**config.mk**
```make
export PLATFORM = asap7
export DESIGN_NAME = jw_write_arbiter
export DESIGN_NICKNAME = d
export VERILOG_FILES = /design/src/rtl/jw_write_arbiter.sv
export SDC_FILE = /design/constraint.sdc
export NUM_CORES = 1
export LEC_CHECK = 0
export BUFFER_PORTS_ARGS = -buffer_cell BUFx2_ASAP7_75t_R
export CAP_MARGIN = 20
export CELL_PAD_IN_SITES_DETAIL_PLACEMENT = 1
export CELL_PAD_IN_SITES_GLOBAL_PLACEMENT = 1
export CORE_AREA = 1.2 1.2 12.6 12.8
export CORNER = BC
export CTS_BUF_LIST = BUFx4_ASAP7_75t_R BUFx8_ASAP7_75t_R
export DETAILED_ROUTE_END_ITERATION = 8
export DIE_AREA = 0 0 13.8 14
export HOLD_SLACK_MARGIN = 8.0
export PLACE_DENSITY = 0.76
export SLEW_MARGIN = 20
export SYNTH_ARGS = -nofsm -noshare
export SYNTH_HDL_FRONTEND = slang
export SYNTH_SLANG_ARGS = --single-unit
```
**constraint.sdc**
```tcl
# times in ps, capacitances in fF
create_clock -name clk -period 260 [get_ports clk]
set_input_delay 26 -clock clk [delete_from_list [all_inputs] [get_ports clk]]
set_output_delay 26 -clock clk [all_outputs]
set_load 0.5 [all_outputs]
```
**src/rtl/jw_write_arbiter.sv**
```systemverilog
// jw_write_arbiter: round-robin share of one memory write port among Julia workers; JW_ARB_TIMEOUT_EN abandons writes stuck on mc_busy
module jw_write_arbiter #(
  parameter int NUM_WORKERS = 4,
  parameter int ADDR_W      = 19,
  parameter int DATA_W      = 8,
  parameter int TIMEOUT_CYC = 255
) (
  input  logic                          clk,
  input  logic                          rst,
  input  logic [NUM_WORKERS-1:0]        wr_req_i,
  input  logic [NUM_WORKERS*ADDR_W-1:0] wr_addr_i,
  input  logic [NUM_WORKERS*DATA_W-1:0] wr_data_i,
  output logic [NUM_WORKERS-1:0]        wr_ack_o,
  input  logic                          mc_busy_i,
  output logic                          mc_wr_en_o,
  output logic [ADDR_W-1:0]             mc_addr_o,
  output logic [DATA_W-1:0]             mc_data_o,
  output logic [$clog2(NUM_WORKERS)-1:0] grant_id_o,
  output logic                          arb_busy_o,
  output logic                          mc_timeout_o
);
  localparam int IW = $clog2(NUM_WORKERS);
  typedef enum logic [1:0] {IDLE, ISSUE, ACK} state_t;
  state_t state_q, state_d;
  logic [IW-1:0] last_q, last_d, grant_q, grant_d, sel;
  logic [ADDR_W-1:0] addr_q, addr_d;
  logic [DATA_W-1:0] data_q, data_d;
  logic found, wr_en_q, wr_en_d, abort;
  if (NUM_WORKERS < 2 || NUM_WORKERS > 16) begin : g_bad_workers
    $error("NUM_WORKERS must be 2..16");
  end
  if (TIMEOUT_CYC < 1) begin : g_bad_timeout
    $error("TIMEOUT_CYC must be at least 1");
  end
`ifdef JW_ARB_TIMEOUT_EN
  localparam int CW = $clog2(TIMEOUT_CYC + 1) > 8 ? $clog2(TIMEOUT_CYC + 1) : 8;
  logic [CW-1:0] cnt_q, cnt_d;
  logic to_q;
  assign abort = state_q == ISSUE && !wr_en_q && mc_busy_i && cnt_q + CW'(1) == CW'(TIMEOUT_CYC);
  // Busy-wait counter is zero outside ISSUE, so it restarts on every ISSUE entry
  always_comb cnt_d = state_q != ISSUE ? '0 : (!wr_en_q && mc_busy_i) ? cnt_q + CW'(1) : cnt_q;
  // Counter and sticky timeout flag (cleared only by reset)
  always_ff @(posedge clk or posedge rst)
    if (rst) begin
      cnt_q <= '0;
      to_q  <= 1'b0;
    end else begin
      cnt_q <= cnt_d;
      to_q  <= to_q | abort;
    end
  assign mc_timeout_o = to_q;
`else
  assign abort        = 1'b0;
  assign mc_timeout_o = 1'b0;
`endif
  // Round-robin search starting just after the last granted worker
  always_comb begin
    found = 1'b0;
    sel   = '0;
    for (int k = 1; k <= NUM_WORKERS; k++)
      if (!found && wr_req_i[(int'(last_q) + k) % NUM_WORKERS]) begin
        found = 1'b1;
        sel   = IW'((int'(last_q) + k) % NUM_WORKERS);
      end
  end
  // State register
  always_ff @(posedge clk or posedge rst)
    if (rst) state_q <= IDLE;
    else     state_q <= state_d;
  // Next state: ISSUE leaves once the strobe has gone out (or the wait was abandoned)
  always_comb
    state_d = state_q == IDLE  ? (found ? ISSUE : IDLE) :
              state_q == ISSUE ? ((wr_en_q || abort) ? ACK : ISSUE) : IDLE;
  // Datapath next values; busy is sampled a cycle ahead so the strobe is a clean register output
  always_comb begin
    grant_d = state_q == IDLE && found ? sel : grant_q;
    addr_d  = state_q == IDLE && found ? wr_addr_i[sel*ADDR_W +: ADDR_W] : addr_q;
    data_d  = state_q == IDLE && found ? wr_data_i[sel*DATA_W +: DATA_W] : data_q;
    wr_en_d = (state_q == IDLE && found) || (state_q == ISSUE && !wr_en_q) ? !mc_busy_i : 1'b0;
    last_d  = state_q == ACK ? grant_q : last_q;
  end
  // Datapath registers; pointer resets so worker 0 wins first
  always_ff @(posedge clk or posedge rst)
    if (rst) begin
      grant_q <= '0;
      addr_q  <= '0;
      data_q  <= '0;
      wr_en_q <= 1'b0;
      last_q  <= IW'(NUM_WORKERS - 1);
    end else begin
      grant_q <= grant_d;
      addr_q  <= addr_d;
      data_q  <= data_d;
      wr_en_q <= wr_en_d;
      last_q  <= last_d;
    end
  // Moore outputs decoded from state
  always_comb begin
    wr_ack_o   = state_q == ACK ? NUM_WORKERS'(1) << grant_q : '0;
    arb_busy_o = state_q != IDLE;
  end
  assign mc_wr_en_o = wr_en_q;
  assign mc_addr_o  = addr_q;
  assign mc_data_o  = data_q;
  assign grant_id_o = grant_q;
endmodule

```
# After elaboration in Yosys (flattened, before gate mapping)
# Cells that the tools add are included.
dict set report op_classes {
  add_sub_neg 4
  n_mul 1
  order_cmp 4
  n_eq_ne 2
  n_shift 3
  n_mux 26
  bitwise 4
  reduce_logical 17
}
# op n
set ops {}
lappend ops {{variable part select 76 x 8 -> 19 bit} 1}
lappend ops {{variable part select 32 x 6 -> 8 bit} 1}
lappend ops {{less-than comparator 3 x 4 -> 1 bit (second input constant)} 4}
lappend ops {{2-to-1 mux 1 bit} 14}
lappend ops {{2-to-1 mux 2 bit} 7}
lappend ops {{binary-select mux 1 bit (select 2 bit)} 4}
lappend ops {{OR reduction 2 bit} 4}
lappend ops {{multiplier 2 x 5 -> 7 bit (second input constant)} 1}
lappend ops {{logical AND 1 bit} 5}
lappend ops {{zero test 1 bit} 5}
lappend ops {{adder 2 x 1 -> 2 bit (second input constant)} 2}
lappend ops {{adder 2 bit (second input constant)} 2}
lappend ops {{AND 1 bit (first input constant)} 4}
lappend ops {{2-to-1 mux 4 bit} 1}
lappend ops {{left shift 1 x 2 -> 4 bit (first input constant)} 1}
lappend ops {{equality test 2 x 1 -> 1 bit (second input constant)} 1}
lappend ops {{equality test 2 bit (second input constant)} 1}
lappend ops {{zero test 2 bit} 1}
lappend ops {{nonzero test 2 bit} 1}
lappend ops {{logical OR 1 bit} 1}
dict set report totals {
  regBits 34
  inputBits 115
  out_inout_bits 36
  word_cells 67
}

# Longest topological paths before layout
# Gate-level depths: netlist (run 1).
dict set report logic_depth {
  ltp_word 19
  depth_mapped 7
  depth_no_buf 5
}

# Worst setup path after synthesis (run 1)
# Ideal clock, no wire load.
dict set report synth_timing {
  path_kind {register to register}
  start {register last_q[1]}
  end {register addr_q[10] (netlist: mc_addr_o[10])}
  setup_ps 14.8
  arrival_ps 191.9
  t_required_ps 245.2
  setup_slack_ps 53.2
  stages_incl_launch_ff 8
  path_buffers 2
  period_less_slack_ps 206.8
  cell_sequence {DFFASRHQNx1 > INVx2 > OA211x2 > BUFx4f > OAI21x1 > BUFx4f > AO21x1 > AO221x2}
}
dict set report synth_between {
  elab_chain_len 16
  elab_cells_between_ends 33
  cone_classes {add/sub (4); mul (1); shift (1); mux (20); reduce/logical (7)}
}
# element line_no
set synth_rtl {}
lappend synth_rtl {{start: declaration} 25} ;# logic [IW-1:0] last_q, last_d, grant_q, grant_d, sel;
lappend synth_rtl {{start signal: assignment} 89} ;# last_q <= IW'(NUM_WORKERS - 1);
lappend synth_rtl {{start signal: assignment} 95} ;# last_q <= last_d;
lappend synth_rtl {{adder 2 x 1 -> 2 bit} {61, 63}}
lappend synth_rtl {{binary-select mux 1 bit (select 2 bit)} 61} ;# if (!found && wr_req_i[(int'(last_q) + k) % NUM_WORKERS]) begin
lappend synth_rtl {{2-to-1 mux 1 bit (not written as such) (2 in a row)} 61}
lappend synth_rtl {{2-to-1 mux 1 bit} 61}
lappend synth_rtl {{zero test 1 bit} 61}
lappend synth_rtl {{logical AND 1 bit} 61}
lappend synth_rtl {{2-to-1 mux 1 bit} 61}
lappend synth_rtl {{zero test 1 bit} 61}
lappend synth_rtl {{logical AND 1 bit} 61}
lappend synth_rtl {{2-to-1 mux 1 bit} 61}
lappend synth_rtl {{zero test 1 bit} 61}
lappend synth_rtl {{logical AND 1 bit} 61}
lappend synth_rtl {{2-to-1 mux 2 bit} 61}
lappend synth_rtl {{multiplier 2 x 5 -> 7 bit} 77} ;# addr_d = state_q == IDLE && found ? wr_addr_i[sel*ADDR_W +: ADDR_W] : addr_q;
lappend synth_rtl {{variable part select 76 x 8 -> 19 bit} 77}
lappend synth_rtl {{end signal: assignment} 92} ;# addr_q <= addr_d;
lappend synth_rtl {{end: declaration} 26} ;# logic [ADDR_W-1:0] addr_q, addr_d;
# Several ways; a longest one is shown, not always the timed one. The select of a mux whose other input is x is not followed.
# A chain may end at the register's enable or synchronous reset.

# Worst setup path in the final report (run 1)
dict set report layout_timing {
  start {register last_q[1]}
  end {register data_q[6] (netlist: mc_data_o[6])}
}
dict set report layout_between {
  elab_chain_len 15
  elab_cells_between_ends 32
  cone_classes {add/sub (4); shift (1); mux (20); reduce/logical (7)}
}
# element line_no
set layout_rtl {}
lappend layout_rtl {{adder 2 x 1 -> 2 bit} {61, 63}}
lappend layout_rtl {{binary-select mux 1 bit (select 2 bit)} 61}
lappend layout_rtl {{2-to-1 mux 1 bit (not written as such) (2 in a row)} 61}
lappend layout_rtl {{2-to-1 mux 1 bit} 61}
lappend layout_rtl {{zero test 1 bit} 61}
lappend layout_rtl {{logical AND 1 bit} 61}
lappend layout_rtl {{2-to-1 mux 1 bit} 61}
lappend layout_rtl {{zero test 1 bit} 61}
lappend layout_rtl {{logical AND 1 bit} 61}
lappend layout_rtl {{2-to-1 mux 1 bit} 61}
lappend layout_rtl {{zero test 1 bit} 61}
lappend layout_rtl {{logical AND 1 bit} 61}
lappend layout_rtl {{2-to-1 mux 2 bit / 2-to-1 mux 1 bit (equally long branches)} 61}
lappend layout_rtl {{variable part select 32 x 6 -> 8 bit / logical AND 1 bit (equally long branches)} 78} ;# data_d = state_q == IDLE && found ? wr_data_i[sel*DATA_W +: DATA_W] : data_q;
lappend layout_rtl {{end signal: assignment} 93} ;# data_q <= data_d;
lappend layout_rtl {{end: declaration} 27} ;# logic [DATA_W-1:0] data_q, data_d;
# Several ways; a longest one is shown, not always the timed one. The select of a mux whose other input is x is not followed.

==> results of run 1 <==
-- worst max path at each step --
| stage | startpoint | end | depth (start not counted) |
|---|---|---|---|
| floorplan | last_q[1] | mc_addr_o[10] | 7 |
| finish | last_q[1] | mc_data_o[6] | 6 |
| global route | last_q[1] | mc_addr_o[0] | 6 |
| CTS | last_q[1] | mc_addr_o[2] | 6 |
| global placement | last_q[1] | mc_addr_o[4] | 6 |
| detailed placement | last_q[1] | mc_addr_o[2] | 6 |
-- state kept, by name (all words and copies together), names as in the netlist --
register and flops:
mc_addr_o 19, state_q 2, last_q 2, mc_data_o 8, mc_wr_en_o 1, grant_id_o 2
-- cell type report --
class                           count  area [sq um]
Clock buffer                        8         1.035
Timing Repair Buffer              161         12.01
Fill cell                         886         76.25
Tap cell                           84         2.449
Sequential cell                    34         12.89
Tie cell                           35         1.531
Multi-Input combinational cell    192         20.65
Inverter                           40         1.779
-- logic make-up (layout without fill, tap and decap cells) --
group / after synthesis / in the layout
compound gates: 145 / 145
buf+inv: 70 / 209
flops: 34 / 34
other cells: 2 / 35
simple gates: 47 / 47
-- worst reg2reg max path: stages, from the launching register on --
cell,delay (ps)
DFFASRHQNx1,51
INVx2,10
OA211x2,28
AO221x1,26
NOR2x1,30
BUFx6f,28
AO221x2,34
-- synthesized netlist by cell type --
| cell type | n | area (sq um) |
|---|---|---|
| DFFASRHQNx1 | 34 | 12.89 |
| TIELOx1 | 1 | 0.04374 |
| OAI21x1 | 1 | 0.1166 |
| INVx1 | 38 | 1.662 |
| AND3x1 | 4 | 0.3499 |
| AND4x1 | 1 | 0.1021 |
| NAND2x1 | 4 | 0.3499 |
| AO21x1 | 56 | 4.899 |
| AOI21x1 | 1 | 0.1166 |
| BUFx6f | 4 | 0.5832 |
| OR2x2 | 3 | 0.2624 |
| AOI211x1 | 1 | 0.1750 |
| NOR2x1 | 28 | 2.449 |
| BUFx4f | 2 | 0.2333 |
| BUFx2 | 24 | 1.750 |
| OR4x1 | 1 | 0.1021 |
| OA211x2 | 56 | 6.532 |
| AND2x4 | 1 | 0.1458 |
| INVx2 | 2 | 0.1166 |
| OA21x2 | 2 | 0.2041 |
| AO221x2 | 22 | 3.528 |
| AO221x1 | 6 | 0.8748 |
| AND2x2 | 4 | 0.3499 |
| TIEHIx1 | 1 | 0.04374 |
| OR3x1 | 1 | 0.08748 |
-- stage by stage --
stage / hold WS, ps / instances / cell area (sq um)
after global placement: 43.88 / 545 / 51.23
after detailed placement: 44.66 / 545 / 51.23
after floorplan: 32.11 / 331 / 39.41
final: 7.560 / 554 / 52.34
after CTS: 8.602 / 554 / 52.34
after global routing: 9.416 / 554 / 52.34
-- where the power goes --
group	switching (mW)	internal [mW]	leakage, nW
Clock	0.0667	0.0975	0.837
Combinational	0.449	0.520	20.0
Sequential	0.0827	0.335	3.89
Total	0.598	0.953	24.7
-- what timing repair did --
| action | CTS | global route |
|---|---|---|
| endpoints found under the hold margin | 1 | 0 |
| setup buffers | 0 | 0 |
| hold buffers | 1 | 0 |
-- per-layer routing --
layer | vias up | track usage, % | part of all wire (%)
M1 | 1395 | - | -
M2 | 1995 | 16.63 | 39
M3 | 233 | 13.90 | 44
M4 | 76 | 4.232 | 12
M5 | 0 | 2.663 | 5.6
M6 | 0 | 0 | 0
M7 | - | 0 | 0
==> reports/metrics.csv, run 1 <==
metric;value;unit
arrival;249;ps
setup_tns;0;ps
cts_sinks;34;
worstSetupStartpointType;flip-flop;
layout_common_cells;BUFx2 (150), OA211x2 (56), AO21x1 (56);
yosysWarnings;1;
grt_setup_unrepaired;no;
dp_hpwl;983.8;microns
final_common_cell;BUFx2;
tritoncts;done;
wl_m4;145;microns
max_slew_margin;65.65;%
synth_cells;298;
crit_fanout;17;
worst-path-buf-inv;2;
synth_compound_area_share;43.32;%
num_rows;42;
track_usage;7.596;%
status;finished clean;
fin_crit_sh;85.06;%
coreArea;128.6;sq um
die_x;13.80;microns
fmax;4522;MHz
dieArea;193.2;sq um
nets;584;
drive_gt1_share;55.11;%
via_per_inst;6.677;
worst_setup_path_end_kind;flip-flop;
leakage;24.73;nW
pre_cts_ws;45.72;ps
ys_seq_elements;34;
timing.reg2reg.setup_slack;39;ps
start_util;29.52;%
layout_setup_ws;38.86;ps
yosys.area_share.simple;11.06;%
slowest_stage;DFFASRHQNx1;
place.port_buffers;149;
min_period;221.1;ps
setup_viol;0;
wl;1244;microns
gp_congestion;0.5387;
syn_area_per_cell;0.1274;sq um
cts_buffers;5;
clkLatencyLatePin;41;ps
cts_resized;0;
htree_num_levels;2;
globalRouteOverflowTotal;0;
drcViolationCount;0;
synthAdderAreaFrac;0;%
path_cells;INVx2, OA211x2, AO221x1, NOR2x1, BUFx6f, AO221x2;
wl_m2;482;microns
p_total;1.551;mW
cts_buffer_depth;2;
r2r_start;last_q[1];
wl_per_cell;2.245;microns
p_per_area;29630;mW/mm^2
syn_to_final_growth;37.87;%
hp-class;in2async;
ios;151;
diodes;0;
critPathTopFamily;compound AO/OA/AOI/OAI gates;
clockRootBuffer;BUFx4;
ys_types;25;
synth_comb_area_leader;compound AO/OA/AOI/OAI gates;
finClkSkew;2.154;ps
hold_violations;0;
grt_pass1_wl;1897;microns
path_class;reg2reg;
vias;3699;
firstDrtPassIters;3;
synthXorXnorAreaFrac;0;%
wl_m3;546;microns
ys_seq_area_share;33.95;%
max_stage_delay;51;ps
first_global_vias;3611;
r2r_cells;6;
postRouteAntennaNets;0;
peakVddDrop;8.250;mV
clk_pin_slew;16;ps
rr_endpoint;mc_data_o[6];
synthesis.area;37.97;sq um
grt_max_degree;31;
drtIter0Drc;112;
cp.required;288;ps
finalMaxSlewViolations;0;
cap_violations;0;
die_y;14;microns
finish.utilization;40.70;%
worst_pin_slew;109.9;ps
Note: power is estimated with default switching activity, not from simulation.
==> run 2: changes to the inputs <==
- CELL_PAD_IN_SITES_GLOBAL_PLACEMENT: 1 -> 2
- CORE_AREA: 1.2 1.2 12.6 12.8 -> 1.2 1.2 13.4 13.6
- DIE_AREA: 0 0 13.8 14 -> 0 0 14.6 14.8
- PLACE_DENSITY: 0.76 -> 0.85
- SKIP_CTS_REPAIR_TIMING: not set -> 1
- clock period: 260 -> 193 ps (I/O delays scaled with it)
==> run 2 against run 1 <==
  * The run now ends with negative setup slack unresolved
  * Sequential power increased by 31%
  * Clock power grew 16%
  * Fmax rose by 5.9%
  * Total power rose by 49%
  * Non-clock buffer count is 65 higher
  * Wire length increased by 14%
  * Flip-flop and latch count did not move
  * Clock-buffer cell count down 1
  * Combinational power up 62%
  * Critical path type unchanged
  * Critical endpoint is now mc_addr_o[0]
==> reports/metrics.csv, run 2 (same netlist as run 1, synthesis figures left out) <==
metric;value;unit;change
status;finished with violations;;was finished clean
violations;negative setup slack;;
drive_gt1_share;61.12;%;was 55.11%
globalRouteOverflowTotal;0;;unchanged
drtIter0Drc;191;;was 112
worst-path-buf-inv;3;;was 2
grt_pass1_wl;1959;microns;was 1897 microns
die_y;14.80;microns;was 14 microns
layout_setup_ws;-15.86;ps;was 38.86 ps
fin_crit_sh;108.2;%;was 85.06%
finClkSkew;2.543;ps;was 2.154 ps
hp-class;in2reg;;was in2async
setup_viol;28;;was 0
path_cells;AND2x4, AOI211x1, BUFx3, OAI21x1, BUFx3, BUFx4f, AO21x1, AO221x2;;was INVx2, OA211x2, AO221x1, NOR2x1, BUFx6f, AO221x2
grt_setup_unrepaired;yes;;was no
top_usage_layer;M2;;unchanged
max_stage_delay;50;ps;was 51 ps
worst_pin_slew;66.61;ps;was 109.9 ps
hold_violations;0;;unchanged
clkLatencyLatePin;42;ps;was 41 ps
diodes;0;;unchanged
grtUsagem2;14.92;%;was 16.63%
cts_buffers;5;;unchanged
postPlaceCellArea;52.90;sq um;was 51.23 sq um
finish.utilization;39.77;%;was 40.70%
vias;4109;;was 3699
min_period;208.9;ps;was 221.1 ps
peakVddDrop;6.522;mV;was 8.250 mV
dieArea;216.1;sq um;was 193.2 sq um
num_rows;45;;was 42
cts_buffer_depth;2;;unchanged
fmax;4788;MHz;was 4522 MHz
grt_max_degree;38;;was 31
final_common_cell;BUFx2;;unchanged
dp_hpwl;1036;microns;was 983.8 microns
arrival;239;ps;was 249 ps
grtUsagem4;3.510;%;was 4.232%
largest_reg_flops;19;;unchanged
firstDrtPassIters;4;;was 3
finalInstanceArea;58.71;sq um;was 52.34 sq um
path_class;reg2reg;;unchanged
clk_pin_slew;16;ps;about the same
finalMaxSlewViolations;0;;unchanged
start_util;25.72;%;was 29.52%
layout_common_cells;BUFx2 (193), OA211x2 (56), AO21x1 (56);;was BUFx2 (150), OA211x2 (56), AO21x1 (56)
syn_to_final_growth;54.65;%;was 37.87%
hold-worst-slack;9.484;ps;was 7.560 ps
first_global_vias;3700;;was 3611
leakage;29.72;nW;was 24.73 nW
cap_violations;0;;unchanged
wl;1414;microns;was 1244 microns
gp_congestion;0.5457;;was 0.5387
critPathTopFamily;compound AO/OA/AOI/OAI gates;;unchanged
ios;151;;unchanged
clockRootBuffer;BUFx4;;unchanged
p_per_area;39380;mW/mm^2;was 29630 mW/mm^2
nets;649;;was 584
via_per_inst;6.574;;was 6.677
coreArea;147.6;sq um;was 128.6 sq um
cpMostUsedCell;BUFx3;;
use_m3;14.07;%;was 13.90%
cp.required;223;ps;was 288 ps
numPlacedInstances;562;;was 545
postRouteAntennaNets;0;;unchanged
worstSetupStartpointType;flip-flop;;unchanged
wl_per_cell;2.262;microns;was 2.245 microns
p_total;2.312;mW;was 1.551 mW
htree_num_levels;2;;unchanged
worst_setup_path_end_kind;flip-flop;;unchanged
drcViolationCount;0;;unchanged
cts_sinks;34;;unchanged
max_slew_margin;79.18;%;was 65.65%
place.port_buffers;149;;unchanged
slowest_stage;DFFASRHQNx1;;unchanged
stdcell_count;625;;was 554
track_usage;7.217;%;was 7.596%
crit_fanout;8;;was 17
tritoncts;done;;unchanged
die_x;14.60;microns;was 13.80 microns
==> run 2: cell count changes in the layout (fill, tap and decap cells not counted), sizes merged <==
cell and delta:
BUF +64, INV +1
==> run 2: metrics by stage <==
step / setup WS [ps] / TNS [ps]
floorplan: -12.34 / -307.6
global placement: -1.863 / -11.61
detailed placement: -3.558 / -37.57
CTS: -5.823 / -86.76
global route: -22.71 / -550.6
finish: -15.86 / -354.1
==> run 2: worst paths after layout <==
| path | slack (ps) | from | to | depth (start not counted) |
|---|---|---|---|---|
| worst max-delay path | -16 | last_q[0] | mc_addr_o[0] | 8 |
| worst min-delay path | 9 | wr_addr_i[67] | mc_addr_o[10] | 3 |
| worst max register to register | -16 | last_q[0] | mc_addr_o[0] | 8 |
| worst min register to register | 51 | mc_wr_en_o | state_q[1] | 2 |
| max in group asynchronous | 124 | rst | mc_addr_o[9] | 5 |
| min in group asynchronous | 15 | rst | grant_id_o[1] | 4 |
==> run 2: layout make-up <==
type | instances | area [sq um]
Fill cell | 992 | 88.91
Multi-Input combinational cell | 192 | 20.72
Timing Repair Buffer | 226 | 18.31
Sequential cell | 34 | 12.89
Tap cell | 90 | 2.624
Inverter | 40 | 1.793
Tie cell | 35 | 1.531
Clock buffer | 7 | 0.7873
Clock inverter | 1 | 0.05832
==> run 2: metal layers <==
metal / wire (microns) / part of all wire [%]
M7: 0 / 0
M3: 670 / 47
M5: 72 / 5.1
M4: 167 / 12
M6: 0 / 0
M2: 504 / 36
==> run 2: report_power, final <==
| group | switching (mW) | internal [mW] | total [mW] |
|---|---|---|---|
| combinational | 0.685 | 0.888 | 1.57 |
| clock | 0.0918 | 0.0990 | 0.191 |
| sequential | 0.0966 | 0.452 | 0.548 |
==> run 2: tightest hold or removal path, stage by stage <==
cell and delay [ps]:
BUFx2 11, AO21x1 13, AO221x2 21
==> run 3: changes to the inputs <==
- ABC_AREA: not set -> 1
- CORE_AREA: 1.2 1.2 13.4 13.6 -> 1.2 1.2 14.9 15.1
- DIE_AREA: 0 0 14.6 14.8 -> 0 0 16.1 16.3
- PLACE_DENSITY: 0.85 -> 0.84
==> run 3 against run 2 <==
  * The run still ends with negative setup slack unresolved
  * Utilization increased by 4.1 points
  * Design area increased by 37%
  * Sequential share of layout area decreased by 6.0 points
  * Die area increased by 21%
  * Global-route usage decreased by 0.66 points
  * Worst setup slack got worse by 47 ps
  * Worst hold slack got worse by 2.6 ps
==> reports/metrics.csv, run 3 <==
metric;value;unit;change
status;finished with violations;;unchanged
yosysWarnings;1;;unchanged
pre_cts_ws;-67.37;ps;was -3.558 ps
violations;negative setup slack;;unchanged
cp.required;221;ps;was 223 ps
synth_cells;465;;was 298
fmax;3907;MHz;was 4788 MHz
place.port_buffers;149;;unchanged
drcViolationCount;0;;unchanged
fill_cells;1356;;was 992
r2r_start;last_q[0];;unchanged
track_usage;6.554;%;was 7.217%
hp-class;in2reg;;unchanged
synth_comb_area_leader;compound AO/OA/AOI/OAI gates;;unchanged
synth_compound_area_share;28.44;%;was 43.32%
die_y;16.30;microns;was 14.80 microns
synth.area.top_cells;OAI21x1 (27%), DFFASRHQNx1 (26%), NOR2x1 (12%);;was DFFASRHQNx1 (34%), OA211x2 (17%), AO21x1 (13%)
finalMaxSlewViolations;0;;unchanged
layout_common_cells;BUFx2 (258), INVx1 (122), OAI21x1 (115);;was BUFx2 (193), OA211x2 (56), AO21x1 (56)
layout_setup_ws;-62.97;ps;was -15.86 ps
hp-start;wr_data_i[1];;was wr_addr_i[67]
synthAdderAreaFrac;0;%;unchanged
grt_pass1_wl;2210;microns;was 1959 microns
finClkSkew;2.584;ps;was 2.543 ps
yosys.area_share.simple;28.02;%;was 11.06%
final_common_cell;BUFx2;;unchanged
postRouteAntennaNets;0;;unchanged
firstDrtPassIters;3;;was 4
ys_seq_elements;34;;unchanged
worstSetupStartpointType;flip-flop;;unchanged
worst_setup_path_end_kind;flip-flop;;unchanged
vias;5046;;was 4109
cts_sinks;34;;unchanged
min_period;256.0;ps;was 208.9 ps
htree_num_levels;2;;unchanged
gp_congestion;0.5498;;was 0.5457
cts_buffer_depth;2;;unchanged
crit_fanout;8;;unchanged
synth_top_area_share;27.14;%;was 33.95%
ios;151;;unchanged
worst_pin_slew;99.63;ps;was 66.61 ps
async_reset_ff_share;100.0;%;unchanged
max_slew_margin;68.87;%;was 79.18%
cts_buffers;5;;unchanged
arrival;284;ps;was 239 ps
nets;927;;was 649
globalRouteOverflowTotal;0;;unchanged
synth-main-ff-cell;DFFASRHQNx1;;unchanged
drive_gt1_share;48.40;%;was 61.12%
synthXorXnorAreaFrac;0.6785;%;was 0%
diodes;0;;unchanged
synthTopCellsByCount;INVx1 (125), OAI21x1 (115), NOR2x1 (69);;was AO21x1 (56), OA211x2 (56), INVx1 (38)
die_x;16.10;microns;was 14.60 microns
cp-startpoint;last_q[0];;unchanged
yosysTopAreaCell;OAI21x1;;was DFFASRHQNx1
dp_hpwl;1225;microns;was 1036 microns
ys_seq_area_share;26.08;%;was 33.95%
ys_types;24;;was 25
num_rows;50;;was 45
clk_pin_slew;16;ps;about the same
cap_violations;0;;unchanged
grt_max_degree;27;;was 38
coreArea;183.7;sq um;was 147.6 sq um
via_per_inst;5.533;;was 6.574
tritoncts;done;;unchanged
syn_to_final_growth;63.16;%;was 54.65%
dieArea;262.4;sq um;was 216.1 sq um
synth.most_common_cell;INVx1;;
clockRootBuffer;BUFx4;;unchanged
grt_setup_unrepaired;yes;;unchanged
first_global_vias;4549;;was 3700
synthesis.area;49.43;sq um;was 37.97 sq um
largest_reg_flops;19;;unchanged
hold_violations;0;;unchanged
path_class;reg2reg;;unchanged
syn_area_per_cell;0.1063;sq um;was 0.1274 sq um
start_util;26.90;%;was 25.72%
clkLatencyLatePin;42;ps;about the same
fin_crit_sh;132.6;%;was 108.2%
setup_viol;31;;was 28
wl;1770;microns;was 1414 microns
drtIter0Drc;62;;was 191
wl_per_cell;1.941;microns;was 2.262 microns
## run 3: path summary, 6_finish.rpt
path | to | slack [ps] | depth (start not counted)
setup / recovery | mc_addr_o[2] | -63 | 15
hold / removal | mc_data_o[1] | 7 | 5
setup reg to reg | mc_addr_o[2] | -63 | 15
hold reg to reg | state_q[0] | 49 | 1
max in group asynchronous | mc_addr_o[17] | 122 | 4
min in group asynchronous | mc_addr_o[3] | 8 | 3
## run 3: per-layer routing
metal / up-vias / wire, microns / GRT usage [%]
M7: - / 0 / 0
M6: 0 / 0 / 0
M5: 0 / 129 / 2.872
M4: 108 / 104 / 2.422
M3: 263 / 925 / 13.36
M2: 2647 / 612 / 13.31
M1: 2028 / - / -
## run 3: final cells by class
class,count,area [sq um],share of cell area [%]
Tie cell,35,1.531,1.898
Tap cell,100,2.916,3.616
Clock buffer,7,0.7144,0.8859
Inverter,127,5.701,7.069
Timing Repair Buffer,331,27.43,34.01
Sequential cell,34,12.89,15.98
Multi-Input combinational cell,278,29.47,36.54
## run 3: cell families (layout without fill, tap and decap cells)
kind of cell	after synthesis	after routing
other	2	35
AOI/OAI and AO/OA	122	122
and+or+nand+nor	154	154
xor gates and xnor gates	2	2
DFF	34	34
buffers and inverters	151	465
## run 3: per-stage QoR
step	instance area (sq um)	TNS, ps	hold WS, ps	utilization (%)	std cells
after floorplan	51.23	-1477	24.21	-	498
after global placement	66.88	-1660	36.94	36.40	765
after detailed placement	66.88	-1789	36.52	36.40	765
after CTS	67.59	-1869	-8.981	36.79	772
after global routing	80.64	-2041	8.157	43.90	912
final	80.64	-1751	6.853	43.90	912
## run 3: critical path, cell delays in order, from the launching register on
cell	delay, ps
DFFASRHQNx1	47
BUFx6f	21
BUFx6f	15
NAND2x2	8
INVx2	6
OAI21x1	19
BUFx3	18
NAND2x1	7
NAND2x1	10
OAI21x1	12
NOR2x2	15
INVx5	12
BUFx12f	17
OAI21x1	8
NOR2x1	11
OAI21x1	10
Power of run 3 is not shown: default switching activity piles up to over one toggle a cycle in this logic, so the estimate is an artifact.
